<file path="src/rtl/graphic_pkg.sv">
// Shared raster timing defaults, frame-size helpers and the stream-to-video FSM encoding.
// No logic of its own; sizes counters and decodes for the video blocks.
// No flow control here.
package graphic_pkg;

    localparam int DEF_H_ACTIVE = 800;
    localparam int DEF_H_FP     = 40;
    localparam int DEF_H_SYNC   = 128;
    localparam int DEF_H_BP     = 88;
    localparam int DEF_V_ACTIVE = 600;
    localparam int DEF_V_FP     = 1;
    localparam int DEF_V_SYNC   = 4;
    localparam int DEF_V_BP     = 23;

    typedef enum logic {
        WAIT_SOF = 1'b0,
        RUN      = 1'b1
    } vso_state_t;

    function automatic int h_total(input int active, input int fp, input int sync, input int bp);
        return active + fp + sync + bp;
    endfunction

    function automatic int v_total(input int active, input int fp, input int sync, input int bp);
        return active + fp + sync + bp;
    endfunction

    function automatic int cnt_w(input int total);
        return (total > 1) ? $clog2(total) : 1;
    endfunction

endpackage

</file>
<file path="src/rtl/video_timing_gen.sv">
// Free-running raster counters with sync and active-region decode.
// Counters advance once per ce cycle; decodes are combinational from the counters.
// No backpressure: timing never stalls for the pixel source.
module video_timing_gen
    import graphic_pkg::*;
#(
    parameter int H_ACTIVE = DEF_H_ACTIVE,
    parameter int H_FP     = DEF_H_FP,
    parameter int H_SYNC   = DEF_H_SYNC,
    parameter int H_BP     = DEF_H_BP,
    parameter int V_ACTIVE = DEF_V_ACTIVE,
    parameter int V_FP     = DEF_V_FP,
    parameter int V_SYNC   = DEF_V_SYNC,
    parameter int V_BP     = DEF_V_BP,
    parameter bit HS_POL   = 1'b1,
    parameter bit VS_POL   = 1'b1,
    localparam int H_TOTAL = h_total(H_ACTIVE, H_FP, H_SYNC, H_BP),
    localparam int V_TOTAL = v_total(V_ACTIVE, V_FP, V_SYNC, V_BP),
    localparam int HCNT_W  = cnt_w(H_TOTAL),
    localparam int VCNT_W  = cnt_w(V_TOTAL)
)(
    input  logic              hclk,
    input  logic              hresetn,
    input  logic              ce,
    output logic [HCNT_W-1:0] hcnt,
    output logic [VCNT_W-1:0] vcnt,
    output logic              hsync,
    output logic              vsync,
    output logic              active
);

    logic [31:0] h_ext;
    logic [31:0] v_ext;

    assign h_ext = 32'(hcnt);
    assign v_ext = 32'(vcnt);

    always_ff @(posedge hclk or negedge hresetn) begin
        if (!hresetn) begin
            hcnt <= '0;
            vcnt <= '0;
        end else if (ce) begin
            if (h_ext == 32'(H_TOTAL - 1)) begin
                hcnt <= '0;
                vcnt <= (v_ext == 32'(V_TOTAL - 1)) ? '0 : vcnt + 1'b1;
            end else begin
                hcnt <= hcnt + 1'b1;
            end
        end
    end

    assign active = (h_ext < 32'(H_ACTIVE)) && (v_ext < 32'(V_ACTIVE));
    assign hsync  = ((h_ext >= 32'(H_ACTIVE + H_FP)) && (h_ext < 32'(H_ACTIVE + H_FP + H_SYNC)))
                    ? HS_POL : ~HS_POL;
    assign vsync  = ((v_ext >= 32'(V_ACTIVE + V_FP)) && (v_ext < 32'(V_ACTIVE + V_FP + V_SYNC)))
                    ? VS_POL : ~VS_POL;

endmodule

</file>
<file path="src/rtl/video_stream_out.sv">
// Converts a start-of-frame/end-of-line pixel stream into raster video with sticky error flags.
// Video pins are registered: 1 ce cycle from counter value to pin.
// tready_s only in active cycles when locked; non-SOF beats are drained while hunting for frame start.
module video_stream_out
    import graphic_pkg::*;
#(
    parameter int  R_W      = 5,
    parameter int  G_W      = 6,
    parameter int  B_W      = 5,
    localparam int DATA_W   = R_W + G_W + B_W,
    parameter int  H_ACTIVE = DEF_H_ACTIVE,
    parameter int  H_FP     = DEF_H_FP,
    parameter int  H_SYNC   = DEF_H_SYNC,
    parameter int  H_BP     = DEF_H_BP,
    parameter int  V_ACTIVE = DEF_V_ACTIVE,
    parameter int  V_FP     = DEF_V_FP,
    parameter int  V_SYNC   = DEF_V_SYNC,
    parameter int  V_BP     = DEF_V_BP,
    parameter bit  HS_POL   = 1'b1,
    parameter bit  VS_POL   = 1'b1,
    parameter logic [DATA_W-1:0] BLANK_RGB = '0
)(
    input  logic              hclk,
    input  logic              hresetn,
    input  logic              ce,
    input  logic              err_clr,
    input  logic [DATA_W-1:0] tdata_s,
    input  logic              tuser_s,
    input  logic              tlast_s,
    input  logic              tvalid_s,
    output logic              tready_s,
    output logic [R_W-1:0]    video_r,
    output logic [G_W-1:0]    video_g,
    output logic [B_W-1:0]    video_b,
    output logic              hsync,
    output logic              vsync,
    output logic              hblank,
    output logic              vblank,
    output logic              active_video,
    output logic              frame_start,
    output logic              err_underflow,
    output logic              err_sync,
    output logic              locked
);

    localparam int HCNT_W = cnt_w(h_total(H_ACTIVE, H_FP, H_SYNC, H_BP));
    localparam int VCNT_W = cnt_w(v_total(V_ACTIVE, V_FP, V_SYNC, V_BP));

    logic [HCNT_W-1:0] hcnt;
    logic [VCNT_W-1:0] vcnt;
    logic              hsync_d;
    logic              vsync_d;
    logic              active_d;

    video_timing_gen #(
        .H_ACTIVE (H_ACTIVE), .H_FP (H_FP), .H_SYNC (H_SYNC), .H_BP (H_BP),
        .V_ACTIVE (V_ACTIVE), .V_FP (V_FP), .V_SYNC (V_SYNC), .V_BP (V_BP),
        .HS_POL   (HS_POL),   .VS_POL (VS_POL)
    ) u_timing (
        .hclk    (hclk),
        .hresetn (hresetn),
        .ce      (ce),
        .hcnt    (hcnt),
        .vcnt    (vcnt),
        .hsync   (hsync_d),
        .vsync   (vsync_d),
        .active  (active_d)
    );

    logic origin;
    logic last_col;
    logic stray_sof;

    assign origin    = (hcnt == '0) && (vcnt == '0);
    assign last_col  = (32'(hcnt) == 32'(H_ACTIVE - 1));
    assign stray_sof = tvalid_s & tuser_s & ~origin;

    vso_state_t state;
    vso_state_t state_nxt;
    logic       pix_load;
    logic       lock_beat;
    logic       underflow_set;
    logic       sync_set;

    always_ff @(posedge hclk or negedge hresetn) begin
        if (!hresetn) begin
            state <= WAIT_SOF;
        end else if (ce) begin
            state <= state_nxt;
        end
    end

    always_comb begin
        state_nxt = state;
        unique case (state)
            WAIT_SOF: if (lock_beat) state_nxt = RUN;
            RUN:      if (sync_set)  state_nxt = WAIT_SOF;
        endcase
    end

    // A stray SOF is left on the bus so it can seed the next frame at (0,0).
    always_comb begin
        tready_s      = 1'b0;
        pix_load      = 1'b0;
        lock_beat     = 1'b0;
        underflow_set = 1'b0;
        sync_set      = 1'b0;
        if (hresetn && ce) begin
            unique case (state)
                WAIT_SOF: begin
                    tready_s  = tvalid_s & (~tuser_s | origin);
                    lock_beat = tvalid_s & tuser_s & origin;
                    pix_load  = lock_beat;
                end
                RUN: begin
                    if (active_d) begin
                        tready_s      = ~stray_sof;
                        pix_load      = tvalid_s & ~stray_sof;
                        underflow_set = ~tvalid_s;
                        sync_set      = stray_sof | (pix_load & (tlast_s ^ last_col));
                    end
                end
            endcase
        end
    end

    logic [DATA_W-1:0] rgb_q;

    always_ff @(posedge hclk or negedge hresetn) begin
        if (!hresetn) begin
            rgb_q         <= '0;
            hsync         <= ~HS_POL;
            vsync         <= ~VS_POL;
            hblank        <= 1'b0;
            vblank        <= 1'b0;
            active_video  <= 1'b0;
            frame_start   <= 1'b0;
            err_underflow <= 1'b0;
            err_sync      <= 1'b0;
        end else if (ce) begin
            if (!active_d) begin
                rgb_q <= '0;
            end else if (pix_load) begin
                rgb_q <= tdata_s;
            end else begin
                rgb_q <= BLANK_RGB;
            end
            hsync         <= hsync_d;
            vsync         <= vsync_d;
            hblank        <= ~(32'(hcnt) < 32'(H_ACTIVE));
            vblank        <= ~(32'(vcnt) < 32'(V_ACTIVE));
            active_video  <= active_d;
            frame_start   <= origin;
            // A new error in the same cycle as a clear keeps the flag set.
            err_underflow <= underflow_set | (err_underflow & ~err_clr);
            err_sync      <= sync_set | (err_sync & ~err_clr);
        end
    end

    assign video_r = rgb_q[DATA_W-1 -: R_W];
    assign video_g = rgb_q[B_W +: G_W];
    assign video_b = rgb_q[B_W-1:0];
    assign locked  = (state == RUN);

endmodule

</file>
<file path="config.mk">
export PLATFORM = ihp-sg13g2
export DESIGN_NAME = video_stream_out
export DESIGN_NICKNAME = d
export VERILOG_FILES = /design/src/rtl/graphic_pkg.sv /design/src/rtl/video_timing_gen.sv /design/src/rtl/video_stream_out.sv
export SDC_FILE = /design/constraint.sdc
export NUM_CORES = 1
export LEC_CHECK = 0
export ABC_CLOCK_PERIOD_IN_PS = 2100
export BUFFER_PORTS_ARGS = -buffer_cell sg13g2_buf_2
export CORE_UTILIZATION = 59
export CTS_BUF_LIST = sg13g2_buf_16
export DETAILED_ROUTE_END_ITERATION = 16
export GPL_TIMING_DRIVEN = 0
export PLACE_DENSITY = 0.87
export SYNTH_ARGS = -nofsm -noshare
export SYNTH_HDL_FRONTEND = slang
export SYNTH_SLANG_ARGS = --single-unit
</file>
<file path="constraint.sdc">
create_clock -name hclk -period 2.1 [get_ports hclk]
set_input_delay 0 -clock hclk [delete_from_list [all_inputs] [get_ports hclk]]
set_output_delay 0 -clock hclk [all_outputs]
set_load 0.02 [all_outputs]
</file>
==> flow_summary.rst, run 1 <==
.. list-table::
   :header-rows: 1

   * - Metric
     - Value
   * - Most common cell after layout, fill and taps aside
     - buf_2
   * - Source-to-sink clock delay at the later pin of the worst-skew pair
     - 160 ps
   * - Status
     - finished clean
   * - Startpoint of the lowest-slack register-to-register path
     - u_timing.vcnt[5]$_DFFE_PN0P_
   * - Final Hold Violating Endpoints
     - 0
   * - Yosys reg bits
     - 46
   * - Total grt overflow
     - 0
   * - Number of port buffers
     - 47
   * - Clock skew
     - 1.97 ps
   * - Routed vias/inst
     - 6.40
   * - MaxCap Viol Count
     - 0
   * - Metal4 wire length
     - 308 um
   * - Cell accounting for the most synthesized area
     - dfrbpq_1
   * - Number of cell rows
     - 21
   * - Slew at the pin closest to its max-slew limit
     - 337 ps
   * - Share of layout cells above drive strength 1
     - 0.215
   * - Setup WS pre-CTS
     - 403 ps
   * - Final routed wire length divided by cell count
     - 28.0 um
   * - Area Overhead vs Synth
     - 23.0%
   * - GRT Overall Usage
     - 0.0826
   * - Max FFs per register
     - 16
   * - Final Util
     - 0.760
   * - Clock-pin slew on the worst setup and hold paths
     - 20 ps
   * - Commonest non-fill, non-tap cells in the layout
     - buf_2, dfrbpq_1, a21o_1
   * - Number of antenna cells inserted
     - 0
   * - Type of destination of the critical path
     - flip-flop
   * - Number of buffers inserted for hold repair after clock tree synthesis
     - 0
   * - Synth top area share
     - 0.557
   * - Final period util
     - 0.820
   * - Uppermost layer routed
     - Metal5
   * - Number of antenna violations at the first check in global routing
     - 0
   * - Worst path max stage delay
     - 230 ps
   * - Clk sinks
     - 46
   * - Vias after detailed routing
     - 1817
   * - Predominant post-synthesis flop cell
     - dfrbpq_1
   * - Num tapcells
     - 0
   * - Startpoint of the lowest-slack hold path
     - tdata_s[11]
   * - Data arrival time of the critical path
     - 1760 ps
   * - Min-Delay Path Class
     - in2reg
   * - Peak VDD IR
     - 2.51 mV
   * - Cell with the biggest individual delay on the critical path
     - nor4_1
   * - Detailed-route wire length
     - 7.97 mm
   * - Starting utilization of the core area
     - 0.618
   * - Final sum of negative setup slack
     - 0 ps
   * - Synthesized cell area
     - 4050 um2
   * - Flip-flop and latch area
     - 2250 um2
   * - Die W
     - 118 um
   * - Chain of cells forming the critical path
     - nor4_1, nand4_1, or2_1, a221oi_1, buf_2, buf_8, buf_1, a21o_1
   * - Final slew viol count
     - 0
   * - CTS resizes
     - 0
   * - Chip height
     - 118 um
   * - Floorplan core area
     - 6550 um2
   * - Max transition margin
     - 0.866
   * - Largest registers
     - rgb_q x16, u_timing.hcnt x11, u_timing.vcnt x10
   * - Root buf cell
     - buf_16
   * - Critical path data required time
     - 2130 ps
   * - Leading post-synthesis cells by cell area
     - dfrbpq_1, a21o_1, xnor2_1
   * - Setup crit start kind
     - flip-flop
   * - Post-route insts no fill
     - 284
   * - Synth warn
     - 1
   * - CP startpoint
     - u_timing.vcnt[5]$_DFFE_PN0P_
   * - Leakage power of the design
     - 135 nW
   * - Nets
     - 307
   * - Power density normalized to cell area
     - 535 nW/um2
   * - First-pass GRT wire length
     - 12.8 mm
   * - Postcts setup bufs
     - 0
   * - Share of synthesized area occupied by flip-flops and latches
     - 0.557
   * - Length of routed Metal3 wiring
     - 3.25 mm
   * - Final worst hold slack
     - 27.5 ps
   * - Multi-input gate area in the final layout
     - 1680 um2
   * - Clock buffers created by TritonCTS
     - 9
   * - DR DRC count
     - 0
   * - Die ar.
     - 13900 um2
   * - Number of levels the H-tree was split into
     - 3
   * - Weighted congestion reported at the end of routability-driven placement
     - 0.463
   * - Number of instances in the synthesized netlist
     - 214
   * - Worst-case setup margin in the final layout
     - 377 ps
   * - Router iterations before antenna repair
     - 4
   * - Total I/O pin count
     - 49
   * - Unrepaired setup endpoints after global routing
     - false
   * - Number of filler instances in the final layout
     - 269
   * - CP Class
     - reg2reg
   * - Post-route ant nets
     - 0
   * - Total routed wire length on the Metal2 layer
     - 4.40 mm
   * - Per-instance average area after synthesis
     - 18.9 um2
   * - CTS tree
     - built
   * - Number of buffers on the longest clock path
     - 2
   * - Initial drt markers
     - 130
   * - Net count after synthesis
     - 237
   * - Maximum number of pins on one net before global-route repair
     - 9
   * - Half-perimeter wire length of the detailed placement result
     - 5.78 mm
   * - Biggest fanout along the worst timing path
     - 8
   * - Largest register by flop count
     - rgb_q
   * - Post-layout minimum cycle time
     - 1720 ps
   * - Post-placement cell count
     - 273
   * - Via count of the first global-routing pass
     - 1866
   * - Final setup violation count
     - 0
   * - Pins over their fanout limit
     - 0
   * - Fmax
     - 0.580 GHz
   * - Number of distinct library cells after synthesis
     - 29
report_power, final:
group | switching [mW] | total [mW] | internal, mW
clock | 0.267 | 0.892 | 0.625
combinational | 0.168 | 0.312 | 0.143
sequential | 0.101 | 1.46 | 1.36
layout make-up:
type,count,share of cell area
plain buffers,6,0.0124
clock buffers,9,0.0820
clock inverters,2,0.00219
inverters,9,0.00984
multi-input cells,153,0.338
flip-flops and latches,46,0.452
repair buffers,59,0.103
path summary, 6_finish.rpt:
path,to,slack [ps],cells past startpoint
worst min-delay path,rgb_q[11]$_DFFE_PN0P_,30,2
min in group asynchronous,rgb_q[9]$_DFFE_PN0P_,170,2
worst max register to register,rgb_q[14]$_DFFE_PN0P_,380,8
worst min register to register,err_underflow$_DFFE_PN0P_,290,2
worst max-delay path,rgb_q[14]$_DFFE_PN0P_,380,8
max in group asynchronous,rgb_q[12]$_DFFE_PN0P_,1380,4
worst max-delay path: cells and delay by family, from the launching register on:
| kind | cells | cell delay, ps |
|---|---|---|
| and+or+nand+nor | 3 | 620 |
| buffers and inverters | 3 | 430 |
| DFF | 1 | 220 |
| AOI/OAI and AO/OA | 2 | 340 |
metrics by stage:
stage          area (um2)  power, mW
2_1_floorplan        4050       1.64
3_3_place_gp         4470       1.75
3_5_place_dp         4560       1.77
4_1_cts              4980       2.67
5_1_grt              4980       2.75
6_report             4980       2.66
layer usage:
layer	track usage	vias up
Metal1	-	926
Metal2	0.227	842
Metal3	0.116	46
Metal4	0.00137	3
Metal5	0	-
synth_stat cells, types with 2 or more instances:
cell	n
dfrbpq_1	46
a21o_1	18
nor2b_1	17
nand3_1	14
xnor2_1	14
nor2_1	12
and2_1	10
nand2_1	10
nand4_1	10
inv_1	9
o21ai_1	7
mux2_1	5
xor2_1	5
a21oi_1	4
buf_1	4
a221oi_1	3
and3_1	3
and4_1	3
nor3_1	3
nor4_2	3
or2_1	3
nand2b_1	2
nor4_1	2
or3_1	2
kinds of logic after synthesis:
logic type | Yosys count | synth area share
AO/OA/AOI/OAI | 33 | 0.0946
flip-flops | 46 | 0.557
buffers and inverters | 15 | 0.0273
AND/OR/NAND/NOR | 96 | 0.231
XOR/XNOR | 19 | 0.0681
multiplexers | 5 | 0.0224
Note: power is estimated with default switching activity, not from simulation.
==> run 2: changes to the inputs <==
ABC_AREA = 1   (was default)
ABC_CLOCK_PERIOD_IN_PS = 1400   (was 2100)
CORE_UTILIZATION = 50   (was 59)
PLACE_DENSITY = 0.77   (was 0.87)
clock period = 1.4 ns   (was 2.1 ns; I/O delays follow)
==> run 2 against run 1 <==
  * Routed wire length rose by 3.4%
  * Core utilization fell by 11 points
  * Register-to-register slack got worse by 220 ps
  * Clock-buffer cell count did not move
  * Sequential cell count did not move
  * Critical path type unchanged
  * Critical endpoint is now rgb_q[12]$_DFFE_PN0P_
  * Largest power group unchanged
==> flow_summary.rst, run 2 <==
.. list-table::
   :header-rows: 1

   * - Metric
     - Value
   * - Clk sinks
     - 46 (unchanged)
   * - Switch share
     - 0.178 (-0.0230)
   * - Startpoint of the lowest-slack register-to-register path
     - u_timing.hcnt[10]$_DFFE_PN0P_
   * - Hold Path End
     - rgb_q[1]$_DFFE_PN0P_
   * - Net count after synthesis
     - 295 (+24%)
   * - Placement Cell Area
     - 4790 um2 (+4.9%)
   * - GRT Overall Usage
     - 0.0738 (-0.00881)
   * - Maximum number of pins on one net before global-route repair
     - 9 (unchanged)
   * - Post-Layout Inst Area
     - 5420 um2 (+8.9%)
   * - Biggest fanout along the worst timing path
     - 8 (unchanged)
   * - Int Power
     - 3.01 mW (+41%)
   * - Worst-case setup margin in the final layout
     - 159 ps (-219 ps)
   * - Part of the power in the clock network
     - 0.366 (+0.031)
   * - Clock skew
     - 2.81 ps (+0.842 ps)
   * - Setup WS pre-CTS
     - -170 ps (-573 ps)
   * - Synthesized cell area
     - 4270 um2 (+5.4%)
   * - Synth top area share
     - 0.528 (-0.0284)
   * - Leading post-synthesis cells by cell area
     - dfrbpq_1, nand2_1, nand2_2
   * - Status
     - finished clean
   * - Nets
     - 380 (+24%)
   * - Part of the power in registers
     - 0.546 (-0.002)
   * - Vias after detailed routing
     - 2016 (+11%)
   * - Clock-pin slew on the worst setup and hold paths
     - 20 ps (about the same)
   * - Via count of the first global-routing pass
     - 2036 (+9.1%)
   * - Final worst hold slack
     - 7.68 ps (-19.8 ps)
   * - Final Hold Violating Endpoints
     - 0 (unchanged)
   * - Number of distinct library cells after synthesis
     - 23 (-21%)
   * - Commonest non-fill, non-tap cells in the layout
     - nand2_1, buf_2, dfrbpq_1
   * - Power after layout
     - 3.66 mW (+37%)
   * - Post-placement cell count
     - 332 (+22%)
   * - Hold Path Stages
     - 3 (+1)
   * - Total grt overflow
     - 0 (unchanged)
   * - Total I/O pin count
     - 49 (unchanged)
   * - Leading cell type by number of instances after synthesis
     - nand2_1
   * - Share of synthesized area occupied by flip-flops and latches
     - 0.528 (-0.0284)
   * - Clock buffers created by TritonCTS
     - 9 (unchanged)
   * - Yosys reg bits
     - 46 (unchanged)
   * - Routed vias/inst
     - 5.65 (-12%)
   * - Final period util
     - 0.887 (+0.0664)
   * - Final sum of negative setup slack
     - 0 ps (unchanged)
   * - Destination of the worst register-to-register timing path
     - rgb_q[12]$_DFFE_PN0P_
   * - Area Overhead vs Synth
     - 27.1%
   * - CP startpoint
     - u_timing.hcnt[10]$_DFFE_PN0P_
   * - CP Class
     - reg2reg
   * - Uppermost layer routed
     - Metal4
   * - Cell accounting for the most synthesized area
     - dfrbpq_1
   * - Final Util
     - 0.652 (-0.108)
   * - Half-perimeter wire length of the detailed placement result
     - 6.19 mm (+7.2%)
   * - Number of buffers on the longest clock path
     - 2 (unchanged)
   * - Pins over their fanout limit
     - 0 (unchanged)
   * - Root buf cell
     - buf_16
   * - Fmax
     - 0.806 GHz (+39%)
   * - First-pass GRT wire length
     - 13.3 mm (+4.1%)
   * - Power density normalized to cell area
     - 675 nW/um2 (+26%)
   * - Starting utilization of the core area
     - 0.513 (-0.105)
   * - Type of destination of the critical path
     - flip-flop
   * - Number of antenna violations at the first check in global routing
     - 0 (unchanged)
   * - Initial drt markers
     - 145 (+12%)
   * - Die ar.
     - 16200 um2 (+17%)
   * - Critical path data required time
     - 1440 ps (-690 ps)
   * - Leakage power of the design
     - 221 nW (+64%)
   * - Startpoint of the lowest-slack hold path
     - tdata_s[1]
   * - Router iterations before antenna repair
     - 4 (unchanged)
   * - Detailed-route wire length
     - 8.24 mm (+3.4%)
   * - Chip height
     - 127 um (+8.1%)
   * - Share of layout cells above drive strength 1
     - 0.314 (+0.0989)
   * - Metal4 wire length
     - 168 um (-45%)
   * - Min-Delay Path Class
     - in2reg
   * - Num tapcells
     - 0 (unchanged)
   * - Number of cell rows
     - 24 (+14%)
   * - Source-to-sink clock delay at the later pin of the worst-skew pair
     - 160 ps (about the same)
   * - Largest register by flop count
     - rgb_q
   * - MaxCap Viol Count
     - 0 (unchanged)
   * - Setup slack of the worst register-to-register path
     - 160 ps (-220 ps)
   * - CTS tree
     - built
   * - Number of levels the H-tree was split into
     - 3 (unchanged)
   * - Total routed wire length on the Metal2 layer
     - 4.74 mm (+7.8%)
   * - Die W
     - 127 um (+8.1%)
   * - Number of port buffers
     - 47 (unchanged)
   * - Setup crit start kind
     - flip-flop
   * - Post-route insts no fill
     - 357 (+26%)
   * - Post-layout minimum cycle time
     - 1240 ps (-481 ps)
   * - Data arrival time of the critical path
     - 1280 ps (-480 ps)
   * - Final setup violation count
     - 0 (unchanged)
   * - Synth cell count leaders
     - nand2_1, dfrbpq_1, inv_1, nand2_2, nor2_1
   * - Floorplan core area
     - 8320 um2 (+27%)
   * - Weighted congestion reported at the end of routability-driven placement
     - 0.484 (+4.6%)
   * - Synth warn
     - 1 (unchanged)
   * - Final routed wire length divided by cell count
     - 23.1 um (-18%)
   * - DR DRC count
     - 0 (unchanged)
   * - Post-route ant nets
     - 0 (unchanged)
   * - Number of cell instances on the worst register-to-register path
     - 12 (+4)
   * - Largest registers
     - rgb_q x16, u_timing.hcnt x11, u_timing.vcnt x10
   * - Peak VDD IR
     - 13.7 mV (+440%)
   * - Psw
     - 652 uW (+22%)
   * - Slew at the pin closest to its max-slew limit
     - 307 ps (-29.7 ps)
   * - Max FFs per register
     - 16 (unchanged)
   * - Length of routed Metal3 wiring
     - 3.33 mm (+2.5%)
   * - Predominant post-synthesis flop cell
     - dfrbpq_1
   * - Comb power frac
     - 0.088 (-0.029)
   * - Number of antenna cells inserted
     - 0 (unchanged)
   * - Per-instance average area after synthesis
     - 15.7 um2 (-17%)
   * - Number of instances in the synthesized netlist
     - 272 (+27%)
   * - Max transition margin
     - 0.877 (+0.0118)
   * - Final slew viol count
     - 0 (unchanged)
   * - Most common cell after layout, fill and taps aside
     - nand2_1
-- run 2: cell types whose count changed after synthesis, moves of 5 or more --
cell | before | now
nand2_2 | 0 | 26
nor2b_1 | 17 | 3
nor2_1 | 12 | 21
and2_1 | 10 | 0
nor2_2 | 0 | 8
mux2_1 | 5 | 0
inv_1 | 9 | 29
nand2_1 | 10 | 59
nor3_2 | 0 | 5
a21o_1 | 18 | 1
-- run 2: cell families (layout without fill, tap and decap cells) --
| kind of cell | count (synthesis) | in the layout | share of synthesized area |
|---|---|---|---|
| AOI/OAI and AO/OA | 15 | 15 | 0.0328 |
| and+or+nand+nor | 158 | 158 | 0.332 |
| xor gates and xnor gates | 14 | 14 | 0.0476 |
| DFF | 46 | 46 | 0.528 |
| buffers and inverters | 39 | 124 | 0.0591 |
-- run 2: worst max path at each step --
stage	slack, ps	end	cells past startpoint
floorplan	350	rgb_q[10]$_DFFE_PN0P_	9
global placement	-70	rgb_q[6]$_DFFE_PN0P_	8
detailed placement	-170	rgb_q[14]$_DFFE_PN0P_	11
CTS	50	rgb_q[14]$_DFFE_PN0P_	11
global route	-7	tready_s	9
finish	160	rgb_q[12]$_DFFE_PN0P_	12
-- run 2: power by group through the flow --
stage                     clock [mW]  sequential (mW)  combinational (mW)
after CTS                       1.35             2.00               0.320
after global placement             0             2.01               0.287
after floorplan                    0             2.00               0.201
after detailed placement           0             2.01               0.303
final                           1.34             2.00               0.322
after global routing            1.41             2.01               0.365
-- run 2: worst max-delay path, stage by stage (launching register included) --
cell and delay (ps):
dfrbpq_1 230, nor2_1 80, nand3_1 80, nor2_1 80, nand3_1 110, buf_2 110
nand2_2 40, nand3_1 80, nand2_2 60, buf_8 90, buf_8 80, nand2_2 50
nand2_2 30
-- run 2: routing by layer --
layer	global-route usage	up-vias
Metal5	0	-
Metal4	0	0
Metal3	0.108	32
Metal2	0.199	922
Metal1	-	1062
-- run 2: final cells by class --
type,count,area (um2)
flip-flops and latches,46,2260
repair buffers,74,724
multi-input cells,187,1770
clock buffers,9,408
inverters,33,189
plain buffers,6,65.3
clock inverters,2,10.9
fillers,401,2900
-- run 2: repair_timing --
action | 4_1_cts | 5_1_grt
pin swaps | 1 | 3
hold buffers | 9 | 0
gates resized for setup | 1 | 9
hold endpoints to repair | 9 | 0
endpoints found under the setup margin | 8 | 16
setup buffers | 1 | 4
==> run 3: changes to the inputs <==
CELL_PAD_IN_SITES_DETAIL_PLACEMENT = 0   (was default)
CELL_PAD_IN_SITES_GLOBAL_PLACEMENT = 2   (was default)
CORE_UTILIZATION = 32   (was 50)
==> run 3 against run 2 <==
  * Final cell count rose by 1.4%
  * Die area rose by 40%
  * Sequential cell count did not move
  * Clock-buffer cell count did not move
  * Clock skew fell by 1.4 ps
  * First-iteration DRC count fell by 63%
  * Register-to-register slack got worse by 80 ps
  * Clock power barely moved
  * Largest cell class unchanged
==> flow_summary.rst, run 3 (synthesis gave the netlist of run 2 again) <==
.. list-table::
   :header-rows: 1

   * - Metric
     - Value
   * - Chip height
     - 150 um (+18%)
   * - Pins over their fanout limit
     - 0 (unchanged)
   * - Vias after detailed routing
     - 1977 (-1.9%)
   * - Die W
     - 150 um (+18%)
   * - Final sum of negative setup slack
     - 0 ps (unchanged)
   * - Number of cell instances on the worst register-to-register path
     - 11 (-1)
   * - Most common cell after layout, fill and taps aside
     - nand2_1
   * - Number of antenna violations at the first check in global routing
     - 0 (unchanged)
   * - Floorplan core area
     - 13000 um2 (+56%)
   * - Setup slack of the worst register-to-register path
     - 80 ps (-80 ps)
   * - Clock buffers created by TritonCTS
     - 9 (unchanged)
   * - Source-to-sink clock delay at the later pin of the worst-skew pair
     - 160 ps (about the same)
   * - Number of antenna cells inserted
     - 0 (unchanged)
   * - End of the critical path
     - rgb_q[11]$_DFFE_PN0P_
   * - Worst path max stage delay
     - 200 ps (-30 ps)
   * - MaxCap Viol Count
     - 0 (unchanged)
   * - Routed vias/inst
     - 5.46 (-3.3%)
   * - Final worst hold slack
     - 73.0 ps (+65.3 ps)
   * - Weighted congestion reported at the end of routability-driven placement
     - 0.477 (-1.5%)
   * - Via count of the first global-routing pass
     - 2127 (+4.5%)
   * - Fmax
     - 0.756 GHz (-6.2%)
   * - Status
     - finished clean
   * - Commonest non-fill, non-tap cells in the layout
     - nand2_1, buf_2, dfrbpq_1
   * - Type of destination of the critical path
     - flip-flop
   * - Number of levels the H-tree was split into
     - 3 (unchanged)
   * - Initial drt markers
     - 54 (-63%)
   * - Nets
     - 385 (+1.3%)
   * - Post-route ant nets
     - 0 (unchanged)
   * - Max FFs per register
     - 16 (unchanged)
   * - Number of port buffers
     - 47 (unchanged)
   * - Final period util
     - 0.945 (+0.0585)
   * - DR DRC count
     - 0 (unchanged)
   * - CP Class
     - reg2reg
   * - Largest registers
     - rgb_q x16, u_timing.hcnt x11, u_timing.vcnt x10
   * - Destination of the worst register-to-register timing path
     - rgb_q[11]$_DFFE_PN0P_
   * - Die ar.
     - 22600 um2 (+40%)
   * - Num tapcells
     - 0 (unchanged)
   * - Clk sinks
     - 46 (unchanged)
   * - Peak VDD IR
     - 6.65 mV (-51%)
   * - Maximum number of pins on one net before global-route repair
     - 9 (unchanged)
   * - Router iterations before antenna repair
     - 4 (unchanged)
   * - Setup crit start kind
     - flip-flop
   * - CTS tree
     - built
   * - Setup WS pre-CTS
     - -284 ps (-114 ps)
   * - First-pass GRT wire length
     - 13.0 mm (-2.1%)
   * - Hold Path Stages
     - 4 (+1)
   * - Total I/O pin count
     - 49 (unchanged)
   * - Worst-case setup margin in the final layout
     - 76.8 ps (-81.9 ps)
   * - CP startpoint
     - u_timing.vcnt[4]$_DFFE_PN0P_
   * - Clock-pin slew on the worst setup and hold paths
     - 20 ps (about the same)
   * - Half-perimeter wire length of the detailed placement result
     - 6.37 mm (+2.9%)
   * - GRT Overall Usage
     - 0.0524 (-0.0214)
   * - Number of buffers on the longest clock path
     - 2 (unchanged)
   * - Detailed-route wire length
     - 8.40 mm (+1.9%)
   * - Clock skew
     - 1.45 ps (-1.36 ps)
   * - Number of cell rows
     - 30 (+25%)
   * - Starting utilization of the core area
     - 0.328 (-0.185)
   * - Area Overhead vs Synth
     - 29.3%
   * - Root buf cell
     - buf_16
   * - Final routed wire length divided by cell count
     - 23.2 um (+0.53%)
   * - Critical path data required time
     - 1450 ps (about the same)
   * - Total grt overflow
     - 0 (unchanged)
   * - Chain of cells forming the critical path
     - inv_1, nand3b_1, nor2_1, nand3_1, buf_4, nand3b_1, nand2_2, buf_8, buf_4, nand2_2, nand2_2
   * - Max transition margin
     - 0.868 (-0.00934)
   * - Post-layout minimum cycle time
     - 1320 ps (+81.9 ps)
   * - Min-Delay Path Class
     - in2reg
   * - Data arrival time of the critical path
     - 1370 ps (+90 ps)
   * - Share of layout cells above drive strength 1
     - 0.307 (-0.00710)
   * - Largest register by flop count
     - rgb_q
   * - Cell with the biggest individual delay on the critical path
     - dfrbpq_1
   * - Biggest fanout along the worst timing path
     - 8 (unchanged)
   * - Final setup violation count
     - 0 (unchanged)
   * - Slew at the pin closest to its max-slew limit
     - 331 ps (+23.4 ps)
   * - Leakage power of the design
     - 503 nW (+130%)
   * - Power density normalized to cell area
     - 667 nW/um2 (-1.2%)
   * - Startpoint of the lowest-slack register-to-register path
     - u_timing.vcnt[4]$_DFFE_PN0P_
   * - Final slew viol count
     - 0 (unchanged)
   * - Worst path most repeated cell
     - nand2_2
   * - Final Hold Violating Endpoints
     - 0 (unchanged)
[run 3: worst max-delay path: cells and delay by family, from the launching register on]
kind                   cells  cell delay, ps
AND/OR/NAND/NOR            7             600
buffers and inverters      4             390
flip-flops                 1             200
[run 3: cell type report]
class	count	area, um2
clock inverters	2	10.9
flip-flops and latches	46	2260
plain buffers	6	65.3
clock buffers	9	408
inverters	33	189
repair buffers	79	820
multi-input cells	187	1760
fillers	802	7500
[run 3: what timing repair did]
| action | CTS | global route |
|---|---|---|
| hold endpoints to repair | 16 | 0 |
| setup endpoints to repair | 8 | 14 |
| setup buffers | 2 | 2 |
| pin swaps | 1 | 0 |
| hold buffers | 16 | 0 |
| resized for setup | 1 | 6 |
[run 3: power by group]
| part | switching [mW] | internal, mW | total [mW] |
|---|---|---|---|
| Combinational | 0.181 | 0.152 | 0.334 |
| Sequential | 0.0710 | 1.93 | 2.00 |
| Clock | 0.408 | 0.937 | 1.35 |
[run 3: per-layer routing]
layer | share of wire | wire length, um | GRT usage
Metal5 | 0 | 0 | 0
Metal3 | 0.44 | 3700 | 0.0848
Metal2 | 0.54 | 4570 | 0.129
Metal4 | 0.014 | 120 | 0.00102
[run 3: worst min-delay path by stage]
stage / slack (ps) / end / start
floorplan: 90 / rgb_q[10]$_DFFE_PN0P_ / tdata_s[10]
global placement: 160 / rgb_q[12]$_DFFE_PN0P_ / tdata_s[12]
detailed placement: 160 / rgb_q[7]$_DFFE_PN0P_ / tdata_s[7]
CTS: 50 / locked$_DFFE_PN0P_ / tuser_s
global route: 90 / err_underflow$_DFFE_PN0P_ / err_clr
finish: 70 / err_sync$_DFFE_PN0P_ / err_clr
[run 3: through the flow]
stage,area (um2),utilization,power [mW],std cells
final,5510,0.424,3.68,362
after global placement,4690,0.361,2.30,319
after detailed placement,4780,0.367,2.32,331
after global routing,5510,0.424,3.81,362
after floorplan,4270,-,2.20,272
after CTS,5480,0.421,3.71,360
